**src/rtl/push_btn_array.sv**
```systemverilog
// push_btn_array: up to 8 debounced push buttons behind a 12-bit instruction port.
// Per-channel sticky press/release latches, an event mask and debounced-level read-back.
//
// state    | meaning
// ---------|-------------------------------------------------------------
// ST_RESET | first cycle out of reset, instructions ignored
// ST_READY | latching masked events and executing instructions
// ST_ERROR | undefined opcode seen; outputs forced, sticky until reset
module push_btn_array #(
  parameter int Channels     = 4,
  parameter int DebounceWait = 40000,
  parameter int DebounceSize = 16
) (
  input  logic                clock,
  input  logic                reset,
  input  logic [11:0]         inst,
  input  logic                inst_en,
  input  logic [Channels-1:0] buttons,
  output logic [Channels-1:0] button_status,
  output logic                error
);

  localparam logic [3:0] OP_NOP  = 4'h0;
  localparam logic [3:0] OP_RDPR = 4'h1;
  localparam logic [3:0] OP_RDRL = 4'h2;
  localparam logic [3:0] OP_RDLV = 4'h3;
  localparam logic [3:0] OP_WRMK = 4'h4;
  localparam logic [3:0] OP_CLR  = 4'h5;

  localparam logic [DebounceSize-1:0] CntLast = DebounceSize'(DebounceWait - 1);

  typedef enum logic [1:0] {
    ST_RESET = 2'd0,
    ST_READY = 2'd1,
    ST_ERROR = 2'd2
  } state_t;

  state_t state;

  logic [Channels-1:0]     sync_a;
  logic [Channels-1:0]     sync_b;
  logic [Channels-1:0]     db;
  logic [Channels-1:0]     db_d;
  logic [DebounceSize-1:0] cnt [Channels];

  logic [Channels-1:0] mask;
  logic [Channels-1:0] press_l;
  logic [Channels-1:0] release_l;

  logic [Channels-1:0] press_evt;
  logic [Channels-1:0] release_evt;
  logic [Channels-1:0] press_new;
  logic [Channels-1:0] release_new;

  // Immediate bits above Channels are don't-care for narrower arrays.
  logic unused_imm_bits;
  assign unused_imm_bits = ^inst[7:0];

  // Edge pulses of the debounced level, gated by the mask as it stood this cycle.
  assign press_evt   = db & ~db_d;
  assign release_evt = ~db & db_d;
  assign press_new   = press_evt & mask;
  assign release_new = release_evt & mask;

  // Synchronise raw inputs and debounce each channel; runs regardless of FSM state.
  always_ff @(posedge clock) begin
    if (reset) begin
      sync_a <= '0;
      sync_b <= '0;
      db     <= '0;
      db_d   <= '0;
      for (int i = 0; i < Channels; i++) cnt[i] <= '0;
    end else begin
      sync_a <= buttons;
      sync_b <= sync_a;
      db_d   <= db;
      for (int i = 0; i < Channels; i++) begin
        if (sync_b[i] == db[i]) begin
          cnt[i] <= '0;
        end else if (cnt[i] == CntLast) begin
          db[i]  <= ~db[i];
          cnt[i] <= '0;
        end else begin
          cnt[i] <= cnt[i] + DebounceSize'(1);
        end
      end
    end
  end

  // Control FSM: event latching, instruction decode and registered outputs.
  always_ff @(posedge clock) begin
    if (reset) begin
      state         <= ST_RESET;
      button_status <= '0;
      error         <= 1'b0;
      mask          <= '1;
      press_l       <= '0;
      release_l     <= '0;
    end else begin
      case (state)
        ST_RESET: begin
          state <= ST_READY;
          error <= 1'b0;
        end
        ST_READY: begin
          error     <= 1'b0;
          press_l   <= press_l | press_new;
          release_l <= release_l | release_new;
          if (inst_en) begin
            case (inst[11:8])
              OP_NOP: ;
              OP_RDPR: begin
                // Read-and-clear, but keep an event landing in this very cycle.
                button_status <= press_l;
                press_l       <= press_new;
              end
              OP_RDRL: begin
                button_status <= release_l;
                release_l     <= release_new;
              end
              OP_RDLV: button_status <= db;
              OP_WRMK: mask <= inst[Channels-1:0];
              OP_CLR: begin
                button_status <= '0;
                press_l       <= '0;
                release_l     <= '0;
              end
              default: begin
                state         <= ST_ERROR;
                error         <= 1'b1;
                button_status <= '0;
                press_l       <= '0;
                release_l     <= '0;
              end
            endcase
          end
        end
        default: begin
          // ST_ERROR and any illegal encoding settle in the error state.
          state         <= ST_ERROR;
          error         <= 1'b1;
          button_status <= '0;
          press_l       <= '0;
          release_l     <= '0;
        end
      endcase
    end
  end

endmodule
```
**config.mk**
```make
export PLATFORM = ihp-sg13g2
export DESIGN_NAME = push_btn_array
export DESIGN_NICKNAME = d
export VERILOG_FILES = /design/src/rtl/push_btn_array.sv
export SDC_FILE = /design/constraint.sdc
export NUM_CORES = 1
export LEC_CHECK = 0
export ABC_CLOCK_PERIOD_IN_PS = 1050
export BUFFER_PORTS_ARGS = -buffer_cell sg13g2_buf_2
export CORE_UTILIZATION = 40
export CTS_BUF_LIST = sg13g2_buf_4 sg13g2_buf_8
export DETAILED_ROUTE_END_ITERATION = 16
export SETUP_SLACK_MARGIN = 0.02
export SLEW_MARGIN = 20
export SYNTH_ARGS = -nofsm -noshare
export SYNTH_HDL_FRONTEND = slang
export SYNTH_SLANG_ARGS = --single-unit
```
**constraint.sdc**
```tcl
create_clock -name clock -period 1.05 [get_ports clock]
set_input_delay 0.105 -clock clock [delete_from_list [all_inputs] [get_ports clock]]
set_output_delay 0.105 -clock clock [all_outputs]
set_load 0.01 [all_outputs]
```
### Word-level counts from Yosys, hierarchy flattened

Memories as Yosys holds them, arrays and structs flattened.
Index checks and enable logic that the tools add are counted.

| cells by class | value |
|---|---|
| mux-type cells | 73 |
| bitwise gates (word level) | 29 |
| reduce and logical (&&, ||, !) cells | 13 |
| equal/unequal tests | 17 |
| add/sub/neg operators | 4 |

Operators by type and width:

| operator | number |
|---|---|
| two-way mux 16 bit | 12 |
| adder 16 x 1 -> 16 bit, second input constant | 4 |
| equality test 16 bit, second input constant | 4 |
| two-way mux 1 bit | 48 |
| case mux 4 bit (2 select lines) | 5 |
| bitwise AND 4 bit | 4 |
| case mux 4 bit (4 select lines) | 1 |
| two-way mux 4 bit | 3 |
| OR 1 bit | 12 |
| AND reduction 2 bit | 5 |
| inverter 1 bit | 9 |
| equality test 4 x 2 -> 1 bit, second input constant | 2 |
| equality test 4 x 3 -> 1 bit, second input constant | 2 |
| inverter 4 bit | 2 |
| OR 4 bit | 2 |
| OR reduction 4 bit | 2 |
| inequality test 2 bit, second input constant | 3 |
| AND reduction 3 bit | 2 |
| OR reduction 6 bit | 1 |
| equality test 1 bit | 4 |
| equality test 4 x 1 -> 1 bit, second input constant | 1 |
| zero test 4 bit | 1 |
| two-way mux 2 bit | 2 |
| case mux 2 bit (2 select lines) | 1 |
| other kinds (4) | 4 |

| storage, ports and cells | value |
|---|---|
| memory bits (writable) | 64 |
| bits of input ports | 19 |
| output and inout port bits | 5 |
| flip-flop bits (word level) | 35 |
| logic and storage cells | 150 |
| memories | 1 |

Memory list:

| memory | words | bits a word | read ports | clocked after Yosys merged registers in | write ports | RTL line | RTL |
|---|---|---|---|---|---|---|---|
| cnt | 4 | 16 | 4 | 0 | 4 | 44 | `logic [DebounceSize-1:0] cnt [Channels];` |

### Logic depth before layout (Yosys ltp)

Gate-level depths: netlist of the first run.

| depth | value |
|---|---|
| depth in word-level cells | 7 |
| gate-level depth with buffers | 8 |
| mapped depth without buffers | 4 |

### Least setup slack after synthesis of the first run

No wires, ideal clock.

| timing path | value |
|---|---|
| path kind | register to register |
| start point | mem cnt[1][0] |
| end point | mem cnt[1][11] |
| slack | -16 ps |
| library setup time | 119 ps |
| period minus slack after synthesis | 1066 ps |
| path buffers | 4 |
| stages on the path, launching flop included | 9 |
| arrival time | 946 ps |
| required time | 931 ps |
| path through | dfrbpq_1 > buf_8 > and4_1 > buf_8 > nand4_1 > o21ai_1 > buf_4 > buf_16 > nor2_2 |

RTL lines:

| what | RTL line |
|---|---|
| start, declared | 44 |

==> results.py, run 1 <==
metrics = {
    "outcome": {
        "status": "finished, violations left",
        "violations": "fanout limit",
    },
    "worst_setup_path": {
        "crit_required_ns": 1.16,
        "cp_top_family": "simple AND/OR/NAND/NOR gates",
        "crit_cells": 5,
        "r2r_end": "cnt[2][15]",
        "ff2ff_setup_slack_ns": 0.05,
        "cp-startpoint": "cnt[2][7]",
        "worst_setup_path_start_kind": "flop",
        "crit_type": "flop to flop",
        "timing.rr.start": "cnt[2][7]",
        "critical_path_arrival_ns": 1.11,
        "cpPeakStageDelay_ns": 0.20,
        "slowest_stage": "dfrbpq_2",
        "cp-end-kind": "flop",
        "critPathMaxFanout": 7,
        "rr_worst_depth": 5,
        "path_buf_inv": 1,
        "crit_path_cell_trace": "nand4_1 -> buf_2 -> nor4_2 -> nand3_1 -> a21oi_2",
    },
    "clock_tree": {
        "clk_pin_slew_ns": 0.03,
        "cts_tree": "done",
        "cts_inserted_buffers": 17,
        "clock_latency_ns": 0.23,
        "htree_num_levels": 4,
        "clock-sinks": 99,
        "clk_path_buf_depth": 2,
        "clockRootBuffer": "buf_8",
    },
    "final_layout": {
        "nFillCells": 1271,
        "fin_util": 0.489,
        "final_cell_area_um2": 10800,
        "area_delta_synth_final_pct": 19.7,
        "layout-drive-gt1-share": 0.165,
        "final_nets": 688,
        "n_antenna_cell": 0,
    },
    "power_and_ir_drop": {
        "ir_worst_vdd_v": 0.00816,
        "power.leakage_uw": 0.746,
        "pwr-share-clk": 0.288,
        "power.density_nw_per_um2": 693,
        "p_sw_uw": 1060,
        "power.internal_uw": 6400,
        "total_power_uw": 7460,
        "seqPwrFrac": 0.687,
        "switching_share": 0.142,
        "combPwrFrac": 0.026,
    },
    "synthesis": {
        "synth_area_leaders": "dfrbpq_1 (54%), xnor2_1 (6.8%), nor2_1 (5.9%)",
        "post-synth-top-count-cell": "dfrbpq_1",
        "synthFlopType": "dfrbpq_1",
        "synth_top_cell_area_share": 0.539,
        "yosysTopAreaCell": "dfrbpq_1",
        "synthDistinctLibCells": 29,
        "ys_seq_area_frac": 0.539,
        "ys_ff_latch": 99,
        "syn_area_um2": 8990,
        "yosysWarnings": 1,
        "synth_common_cells": "dfrbpq_1 (99), nor2_1 (73), xnor2_1 (42), nand2_1 (31), nor4_1 (26)",
        "synthCells": 494,
        "avgSynthCellArea_um2": 18.2,
    },
    "routing": {
        "dr_wl_metal3_um": 5500,
        "firstDrtPassIters": 4,
        "viasPerCell": 5.25,
        "routed_wl_um": 12700,
        "wl_metal2_um": 6980,
        "dr.first_iter.drc_count": 163,
        "top_layer_used": "Metal4",
        "drtAntennaViolNets": 0,
        "metal4WireLength_um": 239,
        "routedWlPerCell_um": 18.7,
        "vias": 3573,
        "drc_errors": 0,
    },
    "timing": {
        "skew_ns": 0.00529,
        "relSlewSlack": 0.875,
        "holdWs_ns": 0.0246,
        "setup_violations": 0,
        "period_minus_slack_ns": 0.998,
        "rsz0062_at_grt": "yes",
        "tightest_slew_ns": 0.314,
        "drv_fanout": 1,
        "finalHoldViolCount": 0,
        "fmax_mhz": 1000,
        "fin_crit_sh": 0.951,
        "final_max_slew_viol_count": 0,
    },
    "floorplan": {
        "rows": 39,
        "core_area_um2": 22000,
        "die_x_um": 185,
        "start_util": 0.409,
        "tap_cells": 0,
        "die_h_um": 185,
        "dieArea_um2": 34200,
        "ios": 24,
    },
    "global_routing": {
        "grtUsageTotal": 0.0511,
        "antenna_found_initial": 0,
        "gr-total-overflow": 0,
        "grt_max_degree": 17,
        "grt_pass1_wl_um": 20500,
        "grt_pass1_vias": 3609,
    },
    "placement": {
        "port_buffers": 19,
        "finalWeightedCongestion": 0.462,
        "post-dp-hpwl_um": 9280,
        "place_area_um2": 9840,
    },
    "worst_hold_path": {
        "hold_depth": 2,
        "min_to": "sync_a[2]",
        "hp-class": "input pin to flop",
        "hold_start": "buttons[2]",
    },
    "run": {
        "maxCapViolCount": 0,
    },
}
-- power groups by stage --
stage	sequential [uW]	clock [uW]	combinational, uW
2_1_floorplan	5160	0	138
3_3_place_gp	5170	0	167
3_5_place_dp	5170	0	171
4_1_cts	5110	2230	173
5_1_grt	5120	2360	216
6_report	5120	2150	191
-- worst max-delay path by stage --
stage / slack (ns) / to
CTS: 0.02 / cnt[1][15]
floorplan: -0.007 / cnt[1][11]
global route: -0.04 / cnt[1][7]
detailed placement: -0.05 / cnt[3][2]
finish: 0.05 / cnt[2][15]
global placement: 0.005 / cnt[3][11]
-- per-layer routing --
layer   track usage  up-vias
Metal1            -     1992
Metal4            0        0
Metal2        0.127     1538
Metal3       0.0818       43
Metal5            0        -
-- final cells by class --
type | instances | area, um^2 | area share
Multi-Input combinational cell | 344 | 3750 | 0.349
Clock buffer | 17 | 401 | 0.0373
Sequential cell | 99 | 4880 | 0.454
Timing Repair Buffer | 90 | 840 | 0.0781
Tie cell | 99 | 719 | 0.0668
Inverter | 18 | 98.0 | 0.00910
Clock inverter | 13 | 70.8 | 0.00658
-- flip-flops by register name (all words and copies together) (netlist names) --
name / count
release_l: 4
mask: 4
sync_a: 4
cnt: 64
db: 4
db_d: 4
state: 2
press_l: 4
error: 1
button_status: 4
sync_b: 4
-- repair_timing --
item	in CTS	in global routing
resized for setup	4	60
endpoints found under the setup margin	37	57
cloned	0	0
pin swaps	1	24
hold buffers	0	1
hold endpoints to repair	0	1
setup buffers	3	12
-- kinds of logic after synthesis --
logic type      after synthesis  synth area share
flops                        99             0.539
buf+inv                      50            0.0628
other cells                   1          0.000807
xor+xnor                     63             0.102
simple gates                241             0.242
compound gates               31            0.0353
mux                           9            0.0182
-- cells in the final DEF (no fill, tap or decap) --
cell           netlist  routed
a21o_1               8       5
a21o_2               0       3
a21oi_1              8       7
a21oi_2              0       1
a22oi_1              4       4
and2_1               4       4
and4_1               6       6
buf_1               13      51
buf_2                7      28
buf_4                2       4
buf_8                8      23
dfrbpq_1            99      82
dfrbpq_2             0      17
dlygate4sd3_1        0       1
inv_1               18      31
mux2_1               9       9
nand2_1             31      30
nand2_2              0       1
nand2b_1             6       6
nand3_1             24      24
nand4_1             14      14
nor2_1              73      63
nor2_2              11      21
nor2b_1             25      25
nor3_1              11      11
nor4_1              26      14
nor4_2               2      14
o21ai_1             11      11
or2_1                3       3
or4_1                5       5
tiehi                1      99
xnor2_1             42      42
xor2_1              21      21
-- metrics by stage --
stage	worst slack, ns	cells	TNS (ns)
final	0.0516	680	0
after global routing	-0.0378	680	-0.456
after CTS	0.0165	667	0
after detailed placement	-0.0458	634	-0.432
after global placement	0.00536	634	0
after floorplan	-0.00717	592	-0.0636
No activity file was read; power rests on OpenSTA's default activity.
==> inputs of run 2 (changes only) <==
--- a/config.mk
+++ b/config.mk
@@ -10,6 +10,7 @@
 export CORE_UTILIZATION = 40
 export CTS_BUF_LIST = sg13g2_buf_4 sg13g2_buf_8
 export DETAILED_ROUTE_END_ITERATION = 16
+export RECOVER_POWER = 25
 export SETUP_SLACK_MARGIN = 0.02
 export SLEW_MARGIN = 20
 export SYNTH_ARGS = -nofsm -noshare
==> results.py, run 2 (synthesis gave the netlist of run 1 again) <==
metrics = {
    "global_routing": {
        "antenna_found_initial": 0,
        "grtUsageTotal": 0.0511,
        "grt_pass1_vias": 3609,
        "gr-total-overflow": 0,
        "grt_max_degree": 17,
        "grt_pass1_wl_um": 20500,
    },
    "routing": {
        "vias": 3568,
        "viasPerCell": 5.25,
        "firstDrtPassIters": 4,
        "routed_wl_um": 12700,
        "drtAntennaViolNets": 0,
        "routedWlPerCell_um": 18.7,
        "dr.first_iter.drc_count": 187,
        "drc_errors": 0,
    },
    "worst_setup_path": {
        "cp_top_family": "simple AND/OR/NAND/NOR gates",
        "crit_type": "flop to flop",
        "crit_path_cell_trace": "nand4_1 -> buf_2 -> nor4_2 -> nand3_1 -> a21oi_2",
        "worst_setup_path_start_kind": "flop",
        "crit_required_ns": 1.16,
        "critPathMaxFanout": 7,
        "cp-end-kind": "flop",
        "critical_path_arrival_ns": 1.11,
        "path_buf_inv": 1,
        "cpPeakStageDelay_ns": 0.20,
        "slowest_stage": "dfrbpq_2",
    },
    "final_layout": {
        "final_nets": 688,
        "n_antenna_cell": 0,
        "ff_latch_area_um2": 4880,
        "final_common_cell": "tiehi",
        "fin_util": 0.488,
        "multi_input_area_um2": 3750,
        "layout-drive-gt1-share": 0.156,
        "nFillCells": 1275,
        "layout.cells.non_filler": 680,
        "area_delta_synth_final_pct": 19.6,
        "final_cell_area_um2": 10800,
        "top_register": "cnt",
        "final_cell_mix": "tiehi (99), dfrbpq_1 (82), nor2_1 (63), buf_1 (57), xnor2_1 (42)",
        "largest_reg_flops": 64,
    },
    "clock_tree": {
        "cts_tree": "done",
        "clk_path_buf_depth": 2,
        "clockRootBuffer": "buf_8",
        "clk_pin_slew_ns": 0.03,
        "htree_num_levels": 4,
        "clock-sinks": 99,
        "cts_inserted_buffers": 17,
        "clock_latency_ns": 0.23,
    },
    "power_and_ir_drop": {
        "power.density_nw_per_um2": 694,
        "ir_worst_vdd_v": 0.00816,
        "power.leakage_uw": 0.746,
    },
    "timing": {
        "rsz0062_at_grt": "yes",
        "setup_violations": 0,
        "relSlewSlack": 0.875,
        "period_minus_slack_ns": 0.998,
        "skew_ns": 0.00528,
        "drv_fanout": 1,
        "fmax_mhz": 1000,
        "layout_setup_ws_ns": 0.0516,
        "final_max_slew_viol_count": 0,
        "fin_crit_sh": 0.951,
        "tightest_slew_ns": 0.314,
        "finalHoldViolCount": 0,
    },
    "placement": {
        "port_buffers": 19,
        "finalWeightedCongestion": 0.462,
        "place_area_um2": 9840,
        "post-dp-hpwl_um": 9280,
        "place_worst_setup_slack_ns": -0.0458,
        "placed_cells_incl_taps": 634,
    },
    "worst_hold_path": {
        "hp-class": "input pin to flop",
    },
    "run": {
        "maxCapViolCount": 0,
    },
    "floorplan": {
        "rows": 39,
        "ios": 24,
        "tap_cells": 0,
        "die_x_um": 185,
        "core_area_um2": 22000,
        "start_util": 0.409,
        "die_h_um": 185,
        "dieArea_um2": 34200,
    },
    "outcome": {
        "violations": "fanout limit",
        "status": "finished, violations left",
    },
}
==> run 2: final cells by class <==
class / count / share of cell area
clock buffer: 17 / 0.0373
clock inverter: 13 / 0.00658
inverter: 18 / 0.00911
multi-input combinational: 344 / 0.349
sequential: 99 / 0.454
tie: 99 / 0.0668
timing repair buffer: 90 / 0.0771
==> run 2: routing by layer <==
metal / global-route usage / up-vias / wire length [um] / share of wire
Metal5: 0 / - / 0 / 0
Metal2: 0.127 / 1531 / 6980 / 0.55
Metal3: 0.0818 / 46 / 5480 / 0.43
Metal4: 0 / 0 / 249 / 0.020
Metal1: - / 1991 / - / -
==> run 2: worst paths after layout <==
| path | start | to | slack, ns | cells after the start |
|---|---|---|---|---|
| max | cnt[2][7] | cnt[2][15] | 0.05 | 5 |
| min | buttons[2] | sync_a[2] | 0.02 | 2 |
| max reg2reg | cnt[2][7] | cnt[2][15] | 0.05 | 5 |
| min reg2reg | sync_a[2] | sync_b[2] | 0.26 | 1 |
==> run 2: repair_timing <==
item,CTS,global route
setup buffers,3,12
hold buffers,0,1
endpoints found under the hold margin,0,1
setup endpoints to repair,37,57
resized for setup,4,60
pin swaps,1,24
==> run 2: through the flow <==
step | hold WS, ns | setup TNS, ns | total power (uW)
6_report | 0.0246 | 0 | 7460
5_1_grt | 0.00701 | -0.456 | 7700
4_1_cts | 0.00792 | 0 | 7520
3_5_place_dp | 0.250 | -0.432 | 5340
3_3_place_gp | 0.252 | 0 | 5340
2_1_floorplan | 0.195 | -0.0636 | 5300
==> run 2: worst reg2reg max path, delay by kind of cell, from the launching register on <==
family                 cells  stage delay [ns]
buffers and inverters      1             0.14
AOI/OAI and AO/OA          1             0.09
and+or+nand+nor            3             0.45
DFF                        1             0.20
==> run 2: report_power, final <==
group	internal [uW]	switching, uW
Clock	1220	929
Combinational	67.1	123
Sequential	5110	9.78
Total	6390	1060
==> inputs of run 3 (changes only) <==
--- a/config.mk
+++ b/config.mk
@@ -8,7 +8,7 @@
 export ABC_CLOCK_PERIOD_IN_PS = 1050
 export BUFFER_PORTS_ARGS = -buffer_cell sg13g2_buf_2
 export CORE_UTILIZATION = 40
-export CTS_BUF_LIST = sg13g2_buf_4 sg13g2_buf_8
+export CTS_BUF_LIST = sg13g2_buf_16
 export DETAILED_ROUTE_END_ITERATION = 16
 export RECOVER_POWER = 25
 export SETUP_SLACK_MARGIN = 0.02
==> results.py, run 3 (synthesis gave the netlist of run 1 again) <==
metrics = {
    "outcome": {
        "status": "finished, violations left",
        "violations": "fanout limit",
    },
    "worst_setup_path": {
        "cp_top_family": "simple AND/OR/NAND/NOR gates",
        "critical_path_arrival_ns": 1.10,
        "worst_setup_path_start_kind": "flop",
        "path_buf_inv": 1,
        "crit_path_cell_trace": "and4_1 -> nand4_1 -> o21ai_1 -> buf_4 -> nor2_2",
        "slowest_stage": "dfrbpq_1",
        "cp-end-kind": "flop",
        "critPathMaxFanout": 6,
        "crit_type": "flop to flop",
        "cpPeakStageDelay_ns": 0.19,
        "crit_required_ns": 1.15,
    },
    "routing": {
        "routed_wl_um": 13000,
        "drtAntennaViolNets": 0,
        "routedWlPerCell_um": 19.1,
        "vias": 3617,
        "firstDrtPassIters": 4,
        "drc_errors": 0,
        "dr.first_iter.drc_count": 205,
        "viasPerCell": 5.31,
    },
    "power_and_ir_drop": {
        "ir_worst_vdd_v": 0.0124,
        "power.density_nw_per_um2": 789,
        "power.leakage_uw": 0.735,
    },
    "clock_tree": {
        "cts_inserted_buffers": 17,
        "clock-sinks": 99,
        "clk_path_buf_depth": 2,
        "htree_num_levels": 4,
        "clk_pin_slew_ns": 0.03,
        "clock_latency_ns": 0.22,
        "clockRootBuffer": "buf_16",
        "cts_tree": "done",
    },
    "floorplan": {
        "die_h_um": 185,
        "rows": 39,
        "start_util": 0.409,
        "dieArea_um2": 34200,
        "tap_cells": 0,
        "core_area_um2": 22000,
        "die_x_um": 185,
        "ios": 24,
    },
    "timing": {
        "setup_violations": 0,
        "final_max_slew_viol_count": 0,
        "drv_fanout": 1,
        "skew_ns": 0.00919,
        "tightest_slew_ns": 0.313,
        "relSlewSlack": 0.875,
        "fmax_mhz": 995,
        "rsz0062_at_grt": "yes",
        "tns_ns": 0,
        "finalHoldViolCount": 0,
        "period_minus_slack_ns": 1.01,
        "layout_setup_ws_ns": 0.0445,
        "fin_crit_sh": 0.958,
    },
    "final_layout": {
        "area_delta_synth_final_pct": 24.3,
        "final_nets": 689,
        "final_common_cell": "tiehi",
        "final_cell_mix": "tiehi (99), dfrbpq_1 (81), buf_1 (57), nor2_1 (56), xnor2_1 (42)",
        "top_register": "cnt",
        "largest_reg_flops": 64,
        "n_antenna_cell": 0,
        "layout-drive-gt1-share": 0.172,
        "nFillCells": 1229,
    },
    "global_routing": {
        "grt_max_degree": 17,
        "grt_pass1_wl_um": 20500,
        "grt_pass1_vias": 3590,
        "antenna_found_initial": 0,
        "gr-total-overflow": 0,
        "grtUsageTotal": 0.0511,
    },
    "placement": {
        "post-dp-hpwl_um": 9280,
        "place_worst_setup_slack_ns": -0.0458,
        "port_buffers": 19,
        "finalWeightedCongestion": 0.462,
    },
    "run": {
        "maxCapViolCount": 0,
    },
    "worst_hold_path": {
        "hp-class": "input pin to flop",
    },
}
[run 3: cell types whose count changed in the layout (fill, tap and decap cells not counted), sizes merged]
cell	previous run	this run
buf	106	108
dlygate4sd3	1	0
[run 3: cell type report]
class	count	area (um^2)	area share
Tie cell	99	719	0.0643
Clock inverter	13	70.8	0.00633
Multi-Input combinational cell	344	3790	0.339
Timing Repair Buffer	91	846	0.0757
Sequential cell	99	4880	0.437
Clock buffer	17	771	0.0690
Inverter	18	98.0	0.00877
[run 3: final timing paths]
path                            slack, ns         end        from  depth (start not counted)
worst max register to register       0.04  cnt[1][15]   cnt[1][2]                          5
worst max-delay path                 0.04  cnt[1][15]   cnt[1][2]                          5
worst min register to register       0.26   sync_b[2]   sync_a[2]                          1
worst min-delay path                 0.04   sync_a[2]  buttons[2]                          2
[run 3: worst reg2reg max path, delay by kind of cell (launching register included)]
| family | cells | stage delay [ns] |
|---|---|---|
| compound gates | 1 | 0.18 |
| buf+inv | 1 | 0.17 |
| flops | 1 | 0.19 |
| simple gates | 3 | 0.35 |
[run 3: what timing repair did]
action | in CTS | in global routing
hold buffers | 0 | 0
setup endpoints to repair | 37 | 56
gates resized for setup | 5 | 72
pin swaps | 1 | 31
setup buffers | 3 | 14
[run 3: layer usage]
metal / wire length (um) / GRT usage / vias to the layer above
Metal1: - / - / 1994
Metal2: 7100 / 0.128 / 1549
Metal3: 5550 / 0.0811 / 74
Metal4: 356 / 0 / 0
Metal5: 0 / 0 / -
[run 3: per-stage QoR]
| stage | total power [uW] | cells | area, um^2 | utilization | hold slack (ns) |
|---|---|---|---|---|---|
| after global routing | 9050 | 681 | 11200 | 0.508 | 0.0267 |
| after floorplan | 5300 | 592 | 9700 | - | 0.195 |
| final | 8810 | 681 | 11200 | 0.508 | 0.0444 |
| after CTS | 8880 | 667 | 10700 | 0.488 | 0.0244 |
| after detailed placement | 5340 | 634 | 9840 | 0.447 | 0.250 |
| after global placement | 5340 | 634 | 9840 | 0.447 | 0.252 |
[run 3: power by group]
part           total, uW  internal [uW]  switching (uW)
clock               3490           2370            1120
combinational        190           66.7             123
sequential          5130           5120            9.95
total               8810           7560            1250
